### src/rtl/io_pkg.sv
// +----------------------------------------------------------------------+
// | io_pkg : shared state encoding and default sizing for io_read_ctrl    |
// | Revision: 1.0                                                         |
// +----------------------------------------------------------------------+
`default_nettype none

package io_pkg;

  typedef enum logic [1:0] {
    IDLE  = 2'd0,
    SETUP = 2'd1,
    WAIT  = 2'd2,
    DONE  = 2'd3
  } state_t;

  localparam int DEF_WIDTH   = 8;
  localparam int DEF_NPORTS  = 4;
  localparam int DEF_TIMEOUT = 255;
  localparam int PORT_W      = 3;
  localparam int TIMER_W     = 8;

endpackage

`default_nettype wire

### src/rtl/io_read_ctrl_if.sv
// +----------------------------------------------------------------------+
// | io_read_ctrl_if : sequencer request / port bus bundle with modports   |
// | Revision: 1.0                                                         |
// +----------------------------------------------------------------------+
`default_nettype none

interface io_read_ctrl_if #(
  parameter int WIDTH  = io_pkg::DEF_WIDTH,
  parameter int NPORTS = io_pkg::DEF_NPORTS
);
  import io_pkg::*;

  logic                rd_req;
  logic [PORT_W-1:0]   rd_port;
  logic [NPORTS-1:0]   ok2send;
  logic [WIDTH-1:0]    bus_q;
  logic [NPORTS-1:0]   oe;
  logic                stall;
  logic [WIDTH-1:0]    rd_data;
  logic                rd_valid;
  logic                rd_err;

  // master: sequencer plus port side; slave: the read controller
  modport master (
    output rd_req, rd_port, ok2send, bus_q,
    input  oe, stall, rd_data, rd_valid, rd_err
  );

  modport slave (
    input  rd_req, rd_port, ok2send, bus_q,
    output oe, stall, rd_data, rd_valid, rd_err
  );

endinterface

`default_nettype wire

### src/rtl/io_read_ctrl_onehot_dec.sv
// +----------------------------------------------------------------------+
// | onehot_dec : index plus enable to N-bit one-hot (all zero if !en)    |
// | Revision: 1.0                                                         |
// +----------------------------------------------------------------------+
`default_nettype none

module onehot_dec #(
  parameter int N     = io_pkg::DEF_NPORTS,
  parameter int IDX_W = io_pkg::PORT_W
) (
  input  logic [IDX_W-1:0] idx,
  input  logic             en,
  output logic [N-1:0]     onehot
);
  import io_pkg::*;

  for (genvar i = 0; i < N; i++) begin : g_bit
    assign onehot[i] = en && (idx == IDX_W'(i));
  end

endmodule

`default_nettype wire

### src/rtl/io_read_ctrl.sv
// +----------------------------------------------------------------------+
// | io_read_ctrl : reads one word from a selected port on a shared bus,   |
// | with per-read timeout and bad-port rejection.  Revision: 1.0          |
// +----------------------------------------------------------------------+
`default_nettype none

module io_read_ctrl #(
  parameter int WIDTH   = io_pkg::DEF_WIDTH,
  parameter int NPORTS  = io_pkg::DEF_NPORTS,
  parameter int TIMEOUT = io_pkg::DEF_TIMEOUT
) (
  input  logic           clk,
  input  logic           reset,
  io_read_ctrl_if.slave  bus
);
  import io_pkg::*;

  state_t               state, state_next;
  logic [PORT_W-1:0]    port_sel, port_sel_next;
  logic [TIMER_W-1:0]   timer, timer_next;
  logic [WIDTH-1:0]     data_reg, data_next;
  logic                 err, err_next;

  logic                 busy;
  logic                 port_ok;
  logic                 sel_ready;
  logic [NPORTS-1:0]    oe_vec;

  assign busy    = (state == SETUP) || (state == WAIT);
  assign port_ok = int'(bus.rd_port) < NPORTS;

  onehot_dec #(
    .N     (NPORTS),
    .IDX_W (PORT_W)
  ) u_oe_dec (
    .idx    (port_sel),
    .en     (busy),
    .onehot (oe_vec)
  );

  // oe is one-hot on port_sel during WAIT, so it doubles as the ready mask
  assign sel_ready = |(bus.ok2send & oe_vec);

  always_ff @(posedge clk) begin
    if (reset) begin
      state    <= IDLE;
      port_sel <= '0;
      timer    <= '0;
      data_reg <= '0;
      err      <= 1'b0;
    end else begin
      state    <= state_next;
      port_sel <= port_sel_next;
      timer    <= timer_next;
      data_reg <= data_next;
      err      <= err_next;
    end
  end

  always_comb begin
    state_next    = state;
    port_sel_next = port_sel;
    timer_next    = timer;
    data_next     = data_reg;
    err_next      = err;
    unique case (state)
      IDLE: begin
        if (bus.rd_req) begin
          if (port_ok) begin
            port_sel_next = bus.rd_port;
            timer_next    = '0;
            state_next    = SETUP;
          end else begin
            data_next  = '0;
            err_next   = 1'b1;
            state_next = DONE;
          end
        end
      end
      SETUP: state_next = WAIT;
      WAIT: begin
        // ready is checked before expiry so a late ready still succeeds
        if (sel_ready) begin
          data_next  = bus.bus_q;
          err_next   = 1'b0;
          state_next = DONE;
        end else if (timer == TIMER_W'(TIMEOUT - 1)) begin
          data_next  = '0;
          err_next   = 1'b1;
          state_next = DONE;
        end else begin
          timer_next = timer + 1'b1;
        end
      end
      DONE:    state_next = IDLE;
      default: state_next = IDLE;
    endcase
  end

  assign bus.oe       = oe_vec;
  assign bus.stall    = busy;
  assign bus.rd_data  = data_reg;
  assign bus.rd_valid = (state == DONE);
  assign bus.rd_err   = err && (state == DONE);

endmodule

`default_nettype wire

### src/flat_wrapper.sv
// flat-port wrapper written by rule: the top's interface ports become plain ports
module io_read_ctrl_flat import io_pkg::*;
#(
  parameter int WIDTH   = io_pkg::DEF_WIDTH,
  parameter int NPORTS  = io_pkg::DEF_NPORTS,
  parameter int TIMEOUT = io_pkg::DEF_TIMEOUT
)
  (clk, reset, bus_rd_req, bus_rd_port, bus_ok2send, bus_bus_q, bus_oe, bus_stall, bus_rd_data, bus_rd_valid, bus_rd_err);
  io_read_ctrl_if #(.WIDTH(WIDTH), .NPORTS(NPORTS)) bus_i ();
  input  logic clk;
  input  logic reset;
  input wire logic [$bits(bus_i.rd_req)-1:0] bus_rd_req;
  input wire logic [$bits(bus_i.rd_port)-1:0] bus_rd_port;
  input wire logic [$bits(bus_i.ok2send)-1:0] bus_ok2send;
  input wire logic [$bits(bus_i.bus_q)-1:0] bus_bus_q;
  output wire logic [$bits(bus_i.oe)-1:0] bus_oe;
  output wire logic [$bits(bus_i.stall)-1:0] bus_stall;
  output wire logic [$bits(bus_i.rd_data)-1:0] bus_rd_data;
  output wire logic [$bits(bus_i.rd_valid)-1:0] bus_rd_valid;
  output wire logic [$bits(bus_i.rd_err)-1:0] bus_rd_err;
  assign bus_i.rd_req = bus_rd_req;
  assign bus_i.rd_port = bus_rd_port;
  assign bus_i.ok2send = bus_ok2send;
  assign bus_i.bus_q = bus_bus_q;
  assign bus_oe = bus_i.oe;
  assign bus_stall = bus_i.stall;
  assign bus_rd_data = bus_i.rd_data;
  assign bus_rd_valid = bus_i.rd_valid;
  assign bus_rd_err = bus_i.rd_err;
  io_read_ctrl #(.WIDTH(WIDTH), .NPORTS(NPORTS), .TIMEOUT(TIMEOUT)) u_core (.clk(clk), .reset(reset), .bus(bus_i));
endmodule
### config.mk
export PLATFORM = ihp-sg13g2
export DESIGN_NAME = io_read_ctrl_flat
export DESIGN_NICKNAME = d
export VERILOG_FILES = /design/src/rtl/io_pkg.sv /design/src/rtl/io_read_ctrl_if.sv /design/src/rtl/io_read_ctrl_onehot_dec.sv /design/src/rtl/io_read_ctrl.sv /design/src/flat_wrapper.sv
export SDC_FILE = /design/constraint.sdc
export NUM_CORES = 1
export LEC_CHECK = 0
export BUFFER_PORTS_ARGS = -buffer_cell sg13g2_buf_2
export CAP_MARGIN = 40
export CORE_MARGIN = 24
export CORE_UTILIZATION = 45
export DETAILED_ROUTE_END_ITERATION = 10
export PLACE_DENSITY = 0.67
export SETUP_SLACK_MARGIN = 0.02
export SLEW_MARGIN = 20
export SYNTH_ARGS = -nofsm -noshare
export SYNTH_HDL_FRONTEND = slang
export SYNTH_SLANG_ARGS = --single-unit
### constraint.sdc
create_clock -name clk -period 3.3 [get_ports clk]
set_input_delay 0.825 -clock clk [delete_from_list [all_inputs] [get_ports clk]]
set_output_delay 0.825 -clock clk [all_outputs]
set_load 0.005 [all_outputs]
### After elaboration in Yosys (flattened, before gate mapping)

Index checks and enable logic that the tools add are counted.

| storage, ports and cells | value |
|---|---|
| logic and storage cells | 55 |
| output and inout port bits | 15 |
| flip-flop bits (word level) | 22 |

| cells by class | value |
|---|---|
| $lt $le $gt $ge | 1 |
| multiplexer cells | 20 |
| bitwise gates (word level) | 1 |
| equal/unequal tests | 13 |
| reductions and logical operators | 14 |
| add/subtract/negate cells | 1 |

Operators with widths:

| kind | number |
|---|---|
| 2-to-1 mux 8 bit | 8 |
| case mux 8 bit (2 select lines) | 2 |
| adder 8 x 1 -> 8 bit (second input constant) | 1 |
| equality test 8 bit (second input constant) | 1 |
| 2-to-1 mux 2 bit | 4 |
| != test 2 bit (second input constant) | 4 |
| case mux 2 bit (4 select lines) | 1 |
| equality test 3 x 2 -> 1 bit (second input constant) | 2 |
| logical AND 1 bit | 5 |
| AND reduction 5 bit | 1 |
| bitwise AND 4 bit | 1 |
| equality test 2 bit (second input constant) | 2 |
| 2-to-1 mux 1 bit | 4 |
| AND reduction 4 bit | 1 |
| OR reduction 4 bit | 1 |
| equality test 3 x 1 -> 1 bit (second input constant) | 1 |
| zero test 3 bit | 1 |
| less-than comparator 3 bit (second input constant) | 1 |
| != test 3 x 2 -> 1 bit (second input constant) | 1 |
| AND reduction 3 bit | 1 |
| equality test 2 x 1 -> 1 bit (second input constant) | 1 |
| zero test 2 bit | 1 |
| != test 2 x 1 -> 1 bit (second input constant) | 1 |
| case mux 1 bit (2 select lines) | 1 |
| 3 further kinds | 3 |

### Depth between registers and ports, before layout

Gate-level depths: netlist (run 1).

| logic depth | value |
|---|---|
| depth in word-level cells | 7 |
| depth in mapped cells | 8 |
| depth with buffers taken out | 5 |

### Hierarchy

Synthesis (run 1) repeated with hierarchy kept, for this count alone.

| second synthesis, totals | value |
|---|---|
| cells, all modules | 128 |
| area total of the unflattened synthesis | 2055.6 um^2 |

By module, submodules not included:

| module | cells each | area each (um^2) | instances |
|---|---|---|---|
| io_read_ctrl | 121 | 1994.0 | 1 |
| onehot_dec | 7 | 61.7 | 1 |

### Least setup slack after synthesis (run 1)

No wires, ideal clock.

| path | value |
|---|---|
| path type | input to register |
| start point | input bus_ok2send[3] |
| end point | register u_core.timer[6] |
| arrival time | 1461 ps |
| setup slack | 1701 ps |
| stages on the path | 5 |
| path buffers | 1 |
| setup time | 138 ps |
| cell sequence | mux4_1 and3_1 buf_8 or3_1 a221oi_1 |

| on the way | value |
|---|---|
| cells in the longest elaborated chain, start to end | 4 |

RTL lines:

| what | line | text |
|---|---|---|
| from (decl) | flat_wrapper.sv:14 | `input wire logic [$bits(bus_i.ok2send)-1:0] bus_ok2send;` |
| bitwise AND 4 bit | io_read_ctrl.sv:42 | `assign sel_ready = \|(bus.ok2send & oe_vec);` |
| OR reduction 4 bit | io_read_ctrl.sv:42 |  |
| != test 2 bit (no source line) | n/a |  |
| AND reduction 5 bit (no source line) | n/a |  |
| to (signal assigned) | io_read_ctrl.sv:54 | `timer <= timer_next;` |
| to (decl) | io_read_ctrl.sv:20 | `logic [TIMER_W-1:0] timer, timer_next;` |

No other way between the ends.
A chain may end at the register's enable or synchronous reset.

### Final worst setup path (run 1)

| path | value |
|---|---|
| start point | register u_core.state[0] |
| end point | output bus_oe[0] |

| on the way | value |
|---|---|
| cells in the longest elaborated chain, start to end | 3 |
| elaborated cells on any way between the ends | 4 |

RTL lines:

| what | line | text |
|---|---|---|
| from (decl) | io_read_ctrl.sv:18 | `state_t state, state_next;` |
| from (signal assigned) | io_read_ctrl.sv:52 | `state <= state_next;` |
| equality test 2 x 1 -> 1 bit / equality test 2 bit (equally long branches) | io_read_ctrl.sv:29 | `assign busy = (state == SETUP) \|\| (state == WAIT);` |
| logical OR 1 bit * | io_read_ctrl.sv:29 |  |
| logical AND 1 bit * | io_read_ctrl_onehot_dec.sv:18 | `assign onehot[i] = en && (idx == IDX_W'(i));` |
| to (decl) | flat_wrapper.sv:16 | `output wire logic [$bits(bus_i.oe)-1:0] bus_oe;` |

Every way passes the cells marked *; elsewhere a longest branch is shown, timed or not.

==> impl_metrics.env, run 1 <==
export IMPL_synth_area_leaders="dfrbpq_1 (47%), o21ai_1 (6.3%), nand2_1 (4.7%)"
export IMPL_vias=1121
export IMPL_grt_antenna_before_repair=0
export IMPL_route_antenna_remaining_nets=0
export IMPL_finalHoldViolations=0
export IMPL_rsz0062_at_grt="no"
export IMPL_hold_class="reg -> reg"
export IMPL_ys_ff_latch=22
export IMPL_finalCritPeriodShare_pct=56.1
export IMPL_syn_inst=146
export IMPL_run_status="finished, final reports clean"
export IMPL_cpLargestDelayFamily="flip-flops"
export IMPL_cts_sinks=22
export IMPL_die_area_mm2=0.0143
export IMPL_cts_made_buffers=5
export IMPL_crit_type="reg -> out"
export IMPL_netlist_area_mm2=0.00230
export IMPL_drc=0
export IMPL_grt_first_pass_wirelength_mm=6.86
export IMPL_finalNetCount=224
export IMPL_gp_congestion=0.541
export IMPL_swShare_pct=18.5
export IMPL_layout_commonest_cell="buf_2"
export IMPL_critPathMaxFanout=8
export IMPL_die_y_um=120
export IMPL_drtIter0Drc=59
export IMPL_core_mm2=0.00487
export IMPL_slew_headroom_pct=87.5
export IMPL_clkTransAtPathRegs_ps=40
export IMPL_tapcell_inserted=0
export IMPL_grt_usage_pct=4.40
export IMPL_cts_root_buf="buf_4"
export IMPL_p_sw_uw=105
export IMPL_final_layout_size_suffix_gt1_share_pct=21.4
export IMPL_viasPerCell=5.44
export IMPL_ys_seq_area_share_pct=46.8
export IMPL_io_buffers=32
export IMPL_pwr_share_seq_pct=66.9
export IMPL_holdWs_ps=301
export IMPL_cts_resized_gates=0
export IMPL_ys_warn_count=1
export IMPL_cts_setup_buffers=0
export IMPL_critPathMaxStageDelay_ps=270
export IMPL_period_minus_slack_ps=1850
export IMPL_clkPwrFrac_pct=20.6
export IMPL_cap_violations=0
export IMPL_drtPass1Iterations=4
export IMPL_cts_max_level=2
export IMPL_finClkSkew_ps=4.58
export IMPL_cts_tree="done"
export IMPL_cts_hold_buf=0
export IMPL_clock_fmax_mhz=540
export IMPL_grt_pass1_vias=1152
export IMPL_final_area_mm2=0.00276
export IMPL_worst_pin_slew_ps=313
export IMPL_critPathBufInv=1
export IMPL_grt_max_degree=9
export IMPL_final_cell_mix="buf_2 (32), dfrbpq_1 (22), tiehi (22), inv_1 (16), o21ai_1 (16)"
export IMPL_synth_avg_cell_area_um2=15.8
export IMPL_peakVddDrop_v=0.00226
export IMPL_yosysTopAreaCell="dfrbpq_1"
export IMPL_comb_power_share_pct=12.5
export IMPL_grt_ovfl_total=0
export IMPL_end_kind="primary output"
export IMPL_power_uw=569
export IMPL_slew_violations=0
export IMPL_p_int_uw=464
export IMPL_synth_top_area_share_pct=46.8
export IMPL_cp_slowest_cell="dfrbpq_1"
export IMPL_initial_core_util_pct=47.3
export IMPL_insertion_delay_ps=190
export IMPL_drv_fanout=0
export IMPL_cts_max_path_buffers=2
export IMPL_leakage_uw=0.144
export IMPL_drt_total_wl_mm=4.35
export IMPL_setup_tns_ps=0
export IMPL_cp_arrival_ps=1030
export IMPL_synth_ff_type="dfrbpq_1"
export IMPL_finalSetupViolations=0
export IMPL_synth_cell_types=33
export IMPL_dp_hpwl_mm=3.50
export IMPL_cp_start_kind="flop"
export IMPL_std_cell_rows=18
export IMPL_ios=33
export IMPL_p_per_area_mw_per_mm2=206
export IMPL_crit_required_ps=2470
export IMPL_area_delta_synth_final_pct=19.9
export IMPL_dpl_cell_area_mm2=0.00268
export IMPL_routedWlPerCell_um=21.1
export IMPL_diodes=0
export IMPL_crit_chain="xor2_1 -> nand2_1 -> nor3_1 -> buf_2"
export IMPL_die_width_um=120
cells in the mapped netlist, types with 3 or more instances:
cell,number
dfrbpq_1,22
nor2b_1,5
inv_1,14
nand4_1,3
nand3_1,4
or4_1,3
nor2_1,11
and2_1,7
o21ai_1,16
nand2_1,15
nor3_1,12
nand2b_1,7
worst reg2reg max path, stage by stage, from the launching register on:
cell and delay (ps):
dfrbpq_1 200, buf_1 170, nor2b_1 180, buf_1 190, a21oi_2 160, or3_1 170, a221oi_1 130
per-stage QoR:
| stage | cells | utilization (%) | worst slack (ps) |
|---|---|---|---|
| final | 206 | 56.7 | 1450 |
| after detailed placement | 199 | 55.0 | 1480 |
| after global routing | 206 | 56.7 | 1320 |
| after floorplan | 167 | - | 1700 |
| after CTS | 206 | 56.7 | 1440 |
| after global placement | 199 | 55.0 | 1490 |
cell type report:
cell class                 count  area [um2]
inverter                      14        76.2
clock inverter                 2        10.9
sequential                    22        1080
fill                         273        2110
tie                           22         160
multi-input combinational    103        1030
timing repair buffer          38         334
clock buffer                   5        72.6
path summary, 6_finish.rpt:
kind,from,end,slack [ps],cells after the start
worst max-delay path,u_core.state[0]$_SDFFE_PP0P_,bus_oe[0],1450,4
worst min-delay path,u_core.bus.rd_data[1]$_SDFFE_PP0P_,u_core.bus.rd_data[1]$_SDFFE_PP0P_,300,2
worst max register to register,u_core.state[1]$_SDFFE_PP0P_,u_core.timer[6]$_SDFFE_PP0P_,1960,6
worst min register to register,u_core.bus.rd_data[1]$_SDFFE_PP0P_,u_core.bus.rd_data[1]$_SDFFE_PP0P_,300,2
state kept, by name, indices dropped and copies added, names as in the netlist:
name,cells
u_core.err,1
u_core.port_sel,3
u_core.state,2
u_core.timer,8
u_core.bus.rd_data,8
per-layer routing:
metal   routed length [um]  track usage (%)  vias up
Metal1                   -                -      610
Metal2                2110             10.4      496
Metal3                2150             7.52       15
Metal4                  81                0        0
Metal5                   0                0        -
power by group through the flow:
stage / sequential, uW / combinational (uW) / clock [uW]
floorplan: 384 / 53.5 / 0
global placement: 385 / 70.2 / 0
detailed placement: 386 / 70.9 / 0
CTS: 381 / 71.3 / 122
global route: 382 / 80.0 / 133
finish: 381 / 71.2 / 117
kinds of logic (layout without fill, tap and decap cells):
kind of cell              Yosys count  in the layout  synth area share (%)
buffers and inverters              20             59                  8.20
other                               1             22                 0.315
AOI/OAI and AO/OA                  23             23                  10.1
and+or+nand+nor                    76             76                  30.7
DFF                                22             22                  46.8
muxes                               3              3                  3.31
xor gates and xnor gates            1              1                 0.630
No activity file was read; power rests on OpenSTA's default activity.
==> run 2: changes to the inputs <==
Clock period 3.3 ns to 1.8 ns, I/O delays scaled along.
==> impl_metrics.env, run 2 (same netlist as run 1, synthesis figures left out) <==
export IMPL_drc=0
export IMPL_cts_hold_buf=0
export IMPL_cts_root_buf="buf_4"
export IMPL_drt_total_wl_mm=4.21
export IMPL_area_delta_synth_final_pct=19.9
export IMPL_cts_made_buffers=5
export IMPL_p_per_area_mw_per_mm2=377
export IMPL_dp_hpwl_mm=3.40
export IMPL_run_status="finished, final reports clean"
export IMPL_route_antenna_remaining_nets=0
export IMPL_grt_ovfl_total=0
export IMPL_leakage_uw=0.142
export IMPL_crit_required_ps=1350
export IMPL_layout_commonest_cell="buf_2"
export IMPL_final_cell_mix="buf_2 (32), dfrbpq_1 (22), tiehi (22), inv_1 (16), o21ai_1 (16)"
export IMPL_worst_slack_ps=369
export IMPL_drtIter0Drc=46
export IMPL_grt_max_degree=9
export IMPL_critPathMaxFanout=8
export IMPL_setup_tns_ps=0
export IMPL_slew_violations=0
export IMPL_die_area_mm2=0.0143
export IMPL_finalSetupViolations=0
export IMPL_initial_core_util_pct=47.3
export IMPL_cts_max_level=2
export IMPL_clock_fmax_mhz=699
export IMPL_cts_sinks=22
export IMPL_finalNetCount=224
export IMPL_finClkSkew_ps=3.21
export IMPL_ios=33
export IMPL_diodes=0
export IMPL_peakVddDrop_v=0.00367
export IMPL_std_cell_rows=18
export IMPL_end_kind="primary output"
export IMPL_drt_metal2_wl_mm=2.07
export IMPL_holdWs_ps=298
export IMPL_finalCritPeriodShare_pct=79.5
export IMPL_r2r_slack_ps=520
export IMPL_gp_congestion=0.539
export IMPL_final_layout_size_suffix_gt1_share_pct=21.4
export IMPL_grt_pass1_vias=1154
export IMPL_die_y_um=120
export IMPL_crit_type="reg -> out"
export IMPL_cts_tree="done"
export IMPL_grt_first_pass_wirelength_mm=6.99
export IMPL_worst_pin_slew_ps=321
export IMPL_cp_start_kind="flop"
export IMPL_clkTransAtPathRegs_ps=40
export IMPL_core_mm2=0.00487
export IMPL_slew_headroom_pct=87.2
export IMPL_hold_class="reg -> reg"
export IMPL_rsz0062_at_grt="no"
export IMPL_viasPerCell=5.41
export IMPL_cts_setup_buffers=0
export IMPL_vias=1114
export IMPL_dp_worst_setup_slack_ps=365
export IMPL_die_width_um=120
export IMPL_io_buffers=32
export IMPL_routedWlPerCell_um=20.4
export IMPL_insertion_delay_ps=190
export IMPL_cap_violations=0
export IMPL_finalHoldViolations=0
export IMPL_wl_metal4_um=32
export IMPL_drtPass1Iterations=4
export IMPL_grt_antenna_before_repair=0
export IMPL_cts_resized_gates=0
export IMPL_drv_fanout=0
export IMPL_grt_usage_pct=4.43
export IMPL_tapcell_inserted=0
export IMPL_cp_arrival_ps=980
export IMPL_period_minus_slack_ps=1430
export IMPL_wl_metal3_mm=2.10
export IMPL_cts_max_path_buffers=2
[run 2: cell counts in the layout (fill, tap and decap cells not counted)]
No cell type changed its count.
[run 2: critical path: stages (launching register included)]
cell and delay (ps):
dfrbpq_1 270, xor2_1 220, nand3_1 140, nor2_1 80
buf_2 90
[run 2: final timing paths]
check	start	end	depth (start not counted)
worst max-delay path	u_core.state[0]$_SDFFE_PP0P_	bus_oe[3]	4
worst min-delay path	u_core.bus.rd_data[2]$_SDFFE_PP0P_	u_core.bus.rd_data[2]$_SDFFE_PP0P_	2
worst max register to register	u_core.state[1]$_SDFFE_PP0P_	u_core.timer[6]$_SDFFE_PP0P_	5
worst min register to register	u_core.bus.rd_data[2]$_SDFFE_PP0P_	u_core.bus.rd_data[2]$_SDFFE_PP0P_	2
[run 2: cell type report]
cell class | instances | area, um2
Clock inverter | 2 | 10.9
Multi-Input combinational cell | 103 | 1030
Inverter | 14 | 76.2
Clock buffer | 5 | 72.6
Sequential cell | 22 | 1080
Tie cell | 22 | 160
Fill cell | 281 | 2110
Timing Repair Buffer | 38 | 334
[run 2: per-layer routing]
layer	GRT usage (%)	share of wire, %	vias up
Metal4	0	0.76	0
Metal3	7.57	50	6
Metal5	0	0	-
Metal1	-	-	611
Metal2	10.5	49	497
[run 2: report_power, final]
group          switching, uW  internal (uW)
logic                   70.2           58.7
clock network            108            106
registers               12.3            686
[run 2: stage by stage]
stage,total power (uW),area (um2),utilization [%],instances
global route,1090,2760,56.7,206
detailed placement,836,2680,55.0,199
floorplan,803,2450,-,167
global placement,834,2680,55.0,199
finish,1040,2760,56.7,206
CTS,1050,2760,56.7,206
